==> src/rtl/if_id_skid_reg.sv <==
// Elastic IF/ID boundary register: 2-entry skid buffer with valid/ready handshake,
// bubble (NOP) output, occupancy report and saturating flush counter.
module if_id_skid_reg #(
    parameter int unsigned ADDR_W = 32,
    parameter int unsigned INSTR_W = 32,
    parameter logic [INSTR_W-1:0] NOP_INSTR = '0,
    parameter int unsigned CNT_W = 8
) (
    input  logic               clk_i,
    input  logic               rst_i,
    input  logic               in_valid_i,
    output logic               in_ready_o,
    input  logic [ADDR_W-1:0]  addr_i,
    input  logic [INSTR_W-1:0] instr_i,
    input  logic               flush_i,
    output logic               out_valid_o,
    input  logic               out_ready_i,
    output logic [ADDR_W-1:0]  addr_o,
    output logic [INSTR_W-1:0] instr_o,
    output logic [1:0]         occupancy_o,
    output logic [CNT_W-1:0]   flush_cnt_o
);

    // Encoding is {s_valid, m_valid}; 2'b10 is unreachable.
    typedef enum logic [1:0] {
        StEmpty = 2'b00,
        StOne   = 2'b01,
        StFull  = 2'b11
    } state_e;

    state_e             state_q, state_d;
    logic [ADDR_W-1:0]  m_addr_q, m_addr_d;
    logic [INSTR_W-1:0] m_instr_q, m_instr_d;
    logic [ADDR_W-1:0]  s_addr_q, s_addr_d;
    logic [INSTR_W-1:0] s_instr_q, s_instr_d;
    logic [CNT_W-1:0]   flush_cnt_q, flush_cnt_d;

    logic m_valid, s_valid, accept, drain;

    assign m_valid = state_q[0];
    assign s_valid = state_q[1];
    assign accept  = in_valid_i & in_ready_o;
    assign drain   = m_valid & out_ready_i;

    always_comb begin
        state_d     = state_q;
        m_addr_d    = m_addr_q;
        m_instr_d   = m_instr_q;
        s_addr_d    = s_addr_q;
        s_instr_d   = s_instr_q;
        flush_cnt_d = flush_cnt_q;

        if (flush_i) begin
            state_d = StEmpty;
            if (in_valid_i) begin
                m_addr_d = addr_i;
            end
            if (flush_cnt_q != {CNT_W{1'b1}}) begin
                flush_cnt_d = flush_cnt_q + 1'b1;
            end
        end else begin
            unique case (state_q)
                StEmpty: begin
                    if (accept) begin
                        m_addr_d  = addr_i;
                        m_instr_d = instr_i;
                        state_d   = StOne;
                    end
                end
                StOne: begin
                    if (accept && drain) begin
                        m_addr_d  = addr_i;
                        m_instr_d = instr_i;
                    end else if (accept) begin
                        s_addr_d  = addr_i;
                        s_instr_d = instr_i;
                        state_d   = StFull;
                    end else if (drain) begin
                        state_d = StEmpty;
                    end
                end
                StFull: begin
                    if (drain) begin
                        m_addr_d  = s_addr_q;
                        m_instr_d = s_instr_q;
                        state_d   = StOne;
                    end
                end
                default: state_d = StEmpty;
            endcase
        end
    end

    // Pipeline registers in this CPU update on the falling edge.
    always_ff @(negedge clk_i) begin
        if (rst_i) begin
            state_q     <= StEmpty;
            m_addr_q    <= '0;
            m_instr_q   <= NOP_INSTR;
            s_addr_q    <= '0;
            s_instr_q   <= NOP_INSTR;
            flush_cnt_q <= '0;
        end else begin
            state_q     <= state_d;
            m_addr_q    <= m_addr_d;
            m_instr_q   <= m_instr_d;
            s_addr_q    <= s_addr_d;
            s_instr_q   <= s_instr_d;
            flush_cnt_q <= flush_cnt_d;
        end
    end

    assign in_ready_o  = ~s_valid;
    assign out_valid_o = m_valid;
    assign addr_o      = m_addr_q;
    assign instr_o     = m_valid ? m_instr_q : NOP_INSTR;
    assign occupancy_o = {1'b0, m_valid} + {1'b0, s_valid};
    assign flush_cnt_o = flush_cnt_q;

endmodule

==> config.mk <==
export PLATFORM = ihp-sg13g2
export DESIGN_NAME = if_id_skid_reg
export DESIGN_NICKNAME = d
export VERILOG_FILES = /design/src/rtl/if_id_skid_reg.sv
export SDC_FILE = /design/constraint.sdc
export NUM_CORES = 1
export LEC_CHECK = 0
export BUFFER_PORTS_ARGS = -buffer_cell sg13g2_buf_2
export CAP_MARGIN = 30
export CORE_UTILIZATION = 35
export CTS_BUF_LIST = sg13g2_buf_16
export DETAILED_ROUTE_END_ITERATION = 8
export PLACE_DENSITY = 0.66
export SYNTH_ARGS = -nofsm -noshare
export SYNTH_HDL_FRONTEND = slang
export SYNTH_SLANG_ARGS = --single-unit
==> constraint.sdc <==
create_clock -name clk_i -period 1.1 [get_ports clk_i]
set_input_delay 0.165 -clock clk_i [delete_from_list [all_inputs] [get_ports clk_i]]
set_output_delay 0.165 -clock clk_i [all_outputs]
set_load 0.02 [all_outputs]
==> impl_metrics.yaml, run 1 <==
pwr:
  peakVddDrop_mv: 10.4
  clkPwrFrac_pct: 53.4
  swShare_pct: 20.2
  seqPwrFrac_pct: 38.6
  power.leakage_nw: 1020
  p_comb_share_pct: 8.0
  power_switching_w: 0.00374
  p_int_w: 0.0147
  p_per_area_mw_per_mm2: 748
run_status:
  outcome: "complete, but fails checks"
  violations: "fanout limit, setup timing"
placement:
  place_ws_ns: -0.558
  portBuffers: 144
  place_area_sq_mm: 0.0179
  gp_congestion: 0.500
  dp_hpwl_microns: 21800
drt:
  first_pass_iters: 4
  drtAntennaViolNets: 0
  wl_per_cell_microns: 23.2
  via_count: 7113
  wl_microns: 33600
  route.detailed.drc: 0
  via_per_inst: 4.91
  drt_iter0_drc: 299
clock_tree:
  cts.clk_slew.worst_paths_ns: 0.03
  insertion_delay_ns: 0.32
  h-tree-depth: 5
  cts_hold_buf: 0
  cts_tree: "done"
  cts-root-buf: "buf_16"
  cts_buffers: 49
  cts_buffer_depth: 3
  cts_sinks: 138
final_layout:
  area_growth_pct: 90.6
  postLayoutCellArea_sq_mm: 0.0247
  nNetsFinal: 1510
  n_fill_cell: 1607
  drive_above_1_share_pct: 49.8
  multi_input_area_sq_mm: 0.00689
  diodes: 0
  seq_area_sq_mm: 0.00684
timing:
  worst_pin_slew_ns: 0.224
  fin_skew_ns: 0.00996
  final_hold_viol_count: 0
  drv_fanout: 1
  drv_slew: 0
  setup_slack_ns: -0.533
  rsz0062_at_grt: "yes"
  maxSlewHeadroom_pct: 91.1
  setup_violations: 206
global_route:
  grtUsageTotal_pct: 8.23
  grt_pass1_wl_microns: 49700
  grt_pass1_vias: 7501
  antenna_found_initial: 0
  overflow: 0
  grt_max_degree: 17
logic_synthesis:
  yosysWarnings: 1
  synth_most_common_cell: "dfrbpq_1"
  synth_top_area_share_pct: 52.2
  syn_area_sq_mm: 0.0130
  synth_area_leaders: "dfrbpq_1 52%, mux2_1 9.1%, nand2_1 7.5%, a21oi_1 6.9%, nor3_1 5.1%"
  synth_cells: 744
  avgSynthCellArea_sq_um: 17.4
  synth_flop_cell: "dfrbpq_1"
  synth-seq-cells: 138
  ys_seq_area_share_pct: 52.2
  synthTopCellsByCount: "138 x dfrbpq_1, 134 x nand2_1, 98 x a21oi_1"
  ys_types: 32
  synth_area_leader_cell: "dfrbpq_1"
die:
  io_pins: 145
  die_x_microns: 227
  die_y_microns: 227
  core-area_sq_mm: 0.0363
  rows: 50
  start_util_pct: 35.7
  tap_cells: 0
  dieArea_sq_mm: 0.0517
setup_path:
  crit_path_frequent_cell: "buf_8"
  slowest_stage: "dfrbpq_2"
  criticalPathCategory: "register to output port"
  end_kind: "output port"
  max_stage_delay_ns: 0.22
  crit_path_cell_trace: "buf_2 > buf_8 > and2_2 > buf_8"
  crit_required_ns: 0.94
  path_delay_family: "buffers and inverters"
  path_max_fanout: 4
  r2r_slack_ns: -0.32
  critPathBufInv: 3
  arrival_ns: 1.47
  critPathLaunchType: "register"
min_path:
  hp-class: "register to register"
job:
  drv_cap: 0
==> metrics by stage <==
| step | utilization, % | setup TNS [ns] | hold slack (ns) | power, W | cells |
|---|---|---|---|---|---|
| floorplan | - | -49.45 | 0.272 | 0.00826 | 881 |
| global placement | 49.2 | -73.47 | 0.281 | 0.00873 | 1188 |
| detailed placement | 49.2 | -75.78 | 0.285 | 0.00874 | 1188 |
| CTS | 64.2 | -40.82 | 0.291 | 0.0183 | 1430 |
| global route | 68.0 | -69.14 | 0.300 | 0.0191 | 1449 |
| finish | 68.0 | -56.43 | 0.287 | 0.0185 | 1449 |
==> layout by cell type (no fill, tap or decap), types with 36 or more instances in the layout <==
cell type    n
dfrbpq_1    96
a21oi_2     79
buf_8      115
nor3_2      90
nand2_2    129
buf_1      175
dfrbpq_2    42
tiehi      138
mux2_1      65
nor2_2      36
buf_16      90
inv_1      149
buf_2       94
==> worst min-delay path, cell delays in order (launching register included) <==
cell	delay (ns)
dfrbpq_1	0.18
nand2_2	0.03
a21oi_2	0.04
==> worst paths after layout <==
| kind | startpoint | to | depth (start not counted) |
|---|---|---|---|
| hold reg to reg | s_instr_q[0]$_SDFFE_NP0P_ | s_instr_q[0]$_SDFFE_NP0P_ | 2 |
| setup / recovery | state_q[0]$_SDFFE_NP0P_ | instr_o[0] | 4 |
| setup reg to reg | state_q[0]$_SDFFE_NP0P_ | m_instr_q[1]$_SDFFE_NP0P_ | 10 |
| hold / removal | s_instr_q[0]$_SDFFE_NP0P_ | s_instr_q[0]$_SDFFE_NP0P_ | 2 |
==> sequential cells by signal, summed over array words and instances, names as in the netlist <==
register     flops
addr_o          32
flush_cnt_o      8
m_instr_q       32
s_addr_q        32
s_instr_q       32
state_q          2
==> power by group through the flow <==
| stage | logic (W) | clock network, W | registers [W] |
|---|---|---|---|
| floorplan | 0.000549 | 0.000539 | 0.00717 |
| global placement | 0.00106 | 0.000539 | 0.00713 |
| detailed placement | 0.00107 | 0.000539 | 0.00713 |
| CTS | 0.00134 | 0.00982 | 0.00713 |
| global route | 0.00159 | 0.0103 | 0.00714 |
| finish | 0.00148 | 0.00986 | 0.00713 |
==> layer usage <==
| layer | global-route usage [%] | vias up | wire length (microns) |
|---|---|---|---|
| Metal1 | - | 3901 | - |
| Metal4 | 0.0930 | 0 | 602 |
| Metal5 | 0 | - | 0 |
| Metal2 | 21.7 | 3144 | 20000 |
| Metal3 | 12.1 | 68 | 13000 |
==> layout make-up <==
class | count | share of cell area [%]
multi-input combinational | 534 | 27.9
tie | 138 | 4.06
clock inverter | 148 | 3.26
inverter | 4 | 0.198
timing repair buffer | 438 | 27.9
clock buffer | 49 | 9.00
sequential | 138 | 27.7
==> timing repair <==
action,4_1_cts,5_1_grt
setup endpoints to repair,211,212
endpoints found under the hold margin,0,0
gates resized for setup,239,167
setup buffers,48,25
pin swaps,42,91
==> kinds of logic (layout without fill, tap and decap cells) <==
group / Yosys count / in the layout / synth area share [%]
other cells: 1 / 138 / 0.0560
compound gates: 105 / 105 / 7.48
mux: 65 / 65 / 9.10
flops: 138 / 138 / 52.2
xor+xnor: 1 / 1 / 0.112
buf+inv: 71 / 639 / 5.52
simple gates: 363 / 363 / 25.5
(Power assumes the default switching activity.)
==> inputs of run 2 (changes only) <==
--- a/config.mk
+++ b/config.mk
@@ -11,3 +11,5 @@
 export CTS_BUF_LIST = sg13g2_buf_16
+export CTS_CLUSTER_DIAMETER = 40
 export DETAILED_ROUTE_END_ITERATION = 8
+export MAX_ROUTING_LAYER = Metal4
 export PLACE_DENSITY = 0.66
--- a/constraint.sdc
+++ b/constraint.sdc
@@ -3,2 +3,2 @@
 set_output_delay 0.165 -clock clk_i [all_outputs]
-set_load 0.02 [all_outputs]
+set_load 0.1 [all_outputs]
==> run 2 against run 1 <==
Compared with the run above: the flow still finishes with violations (fanout limit, setup timing); first-iteration DRC count rose by 8.0%; die area did not move; global-route usage rose by 3.6 points; clock skew rose by 0.021 ns; register-to-register slack got worse by 0.13 ns; clock power rose by 0.8%; via count fell by 1.5%; critical path depth did not move; non-clock buffer count fell by 35; final area rose by 1.6%; largest power group unchanged; sequential power rose by 0.6%; final cell count fell by 2.4%.
==> impl_metrics.yaml, run 2 (synthesis results as in run 1) <==
timing:
  rsz0062_at_grt: "yes"
  setup_slack_ns: -0.612
  drv_slew: 0
  maxSlewHeadroom_pct: 91.3
  fin_skew_ns: 0.0305
  setup_violations: 211
  drv_fanout: 1
  final_hold_viol_count: 0
  worst_pin_slew_ns: 0.218
  timing.hold.ws_ns: 0.293
die:
  io_pins: 145
  dieArea_sq_mm: 0.0517
  die_x_microns: 227
  die_y_microns: 227
  rows: 50
  tap_cells: 0
  start_util_pct: 35.7
  core-area_sq_mm: 0.0363
setup_path:
  arrival_ns: 1.55
  crit_path_frequent_cell: "buf_8"
  r2r_slack_ns: -0.45
  path_max_fanout: 4
  critPathLaunchType: "register"
  criticalPathCategory: "register to output port"
  slowest_stage: "dfrbpq_2"
  end_kind: "output port"
  crit_path_cell_trace: "buf_8 > xor2_1 > buf_8 > buf_16"
  max_stage_delay_ns: 0.23
  crit_required_ns: 0.94
final_layout:
  instances_no_fill: 1414
  multi_input_area_sq_mm: 0.00656
  diodes: 0
  area_growth_pct: 93.6
  drive_above_1_share_pct: 46.9
  final_common_cell: "inv_1"
  layout.cells.most_common_list: "149 x inv_1, 138 x tiehi, 137 x buf_16"
  seq_area_sq_mm: 0.00684
  final_util_pct: 69.1
  nNetsFinal: 1475
  n_fill_cell: 1521
drt:
  route.detailed.drc: 0
  drt-metal2-wl_microns: 19900
  drt_iter0_drc: 323
  wl_microns: 33800
  first_pass_iters: 4
  wl_metal3_microns: 13200
  dr_wl_metal4_microns: 774
  via_per_inst: 4.95
  drtAntennaViolNets: 0
  via_count: 7005
  wl_per_cell_microns: 23.9
placement:
  portBuffers: 144
  placed_cells: 1186
  dp_hpwl_microns: 23200
  place_ws_ns: -0.596
  gp_congestion: 0.620
pwr:
  clkPwrFrac_pct: 52.3
  swShare_pct: 21.8
  p_int_w: 0.0149
  power_switching_w: 0.00414
  p_comb_share_pct: 10.0
  p_per_area_mw_per_mm2: 758
  seqPwrFrac_pct: 37.7
  total_power_w: 0.0190
  power.leakage_nw: 1030
  peakVddDrop_mv: 14.9
run_status:
  outcome: "complete, but fails checks"
  violations: "fanout limit, setup timing"
clock_tree:
  cts.clk_slew.worst_paths_ns: 0.03
  cts_buffer_depth: 3
  cts_buffers: 49
  cts-root-buf: "buf_16"
  insertion_delay_ns: 0.34
  cts_hold_buf: 0
  h-tree-depth: 5
  cts_sinks: 138
  cts_tree: "done"
global_route:
  grt_pass1_wl_microns: 51200
  grt_max_degree: 17
  grt_pass1_vias: 7470
  grtUsageTotal_pct: 11.8
  overflow: 0
  antenna_found_initial: 0
job:
  drv_cap: 0
min_path:
  hp-class: "register to register"
-- run 2: cell types whose count changed in the layout (fill, tap and decap cells not counted), moves of 6 or more --
cell	delta
buf_16	+47
nand2_1	+62
nor2_1	-26
buf_1	-41
buf_2	+6
and2_2	+10
buf_8	-57
a21oi_2	-34
nand2_2	-62
buf_4	+10
a21oi_1	+34
nor2_2	+26
and2_1	-10
-- run 2: cell type report --
| class | instances | area share, % |
|---|---|---|
| Inverter | 4 | 0.275 |
| Tie cell | 138 | 3.99 |
| Clock buffer | 49 | 8.87 |
| Sequential cell | 138 | 27.3 |
| Timing Repair Buffer | 403 | 30.2 |
| Clock inverter | 148 | 3.21 |
| Multi-Input combinational cell | 534 | 26.2 |
-- run 2: per-layer routing --
layer   vias to the layer above  GRT usage, %  share of wire (%)
Metal2                     3087          22.8                 59
Metal4                        0         0.152                2.3
Metal1                     3817             -                  -
Metal5                        -             -                  0
Metal3                      101          12.3                 39
-- run 2: worst paths after layout --
path | endpoint | from | cells after the start
worst max-delay path | occupancy_o[0] | state_q[0]$_SDFFE_NP0P_ | 4
worst min-delay path | s_instr_q[30]$_SDFFE_NP0P_ | s_instr_q[30]$_SDFFE_NP0P_ | 2
worst max register to register | s_instr_q[1]$_SDFFE_NP0P_ | state_q[0]$_SDFFE_NP0P_ | 12
worst min register to register | s_instr_q[30]$_SDFFE_NP0P_ | s_instr_q[30]$_SDFFE_NP0P_ | 2
-- run 2: per-stage QoR --
step	instance area (sq um)	setup TNS (ns)
after global placement	20600	-75.53
final	25100	-80.14
after global routing	25100	-96.62
after floorplan	15300	-60.06
after detailed placement	20600	-77.47
after CTS	24400	-72.88
-- run 2: worst max-delay path: cells and delay by family (launching register included) --
| kind | cells | cell delay, ns |
|---|---|---|
| xor gates and xnor gates | 1 | 0.14 |
| buffers and inverters | 3 | 0.29 |
| DFF | 1 | 0.23 |
-- run 2: power groups by stage --
stage | Combinational (W) | Sequential (W) | Clock [W]
after floorplan | 0.000615 | 0.00746 | 0.000539
after global placement | 0.00172 | 0.00721 | 0.000539
after detailed placement | 0.00173 | 0.00721 | 0.000539
after CTS | 0.00182 | 0.00717 | 0.00991
after global routing | 0.00200 | 0.00718 | 0.0105
final | 0.00190 | 0.00717 | 0.00994
-- run 2: repair_timing --
action | CTS | global route
resized for setup | 92 | 82
endpoints found under the setup margin | 210 | 210
setup buffers | 17 | 20
gates cloned | 0 | 0
pin swaps | 17 | 18
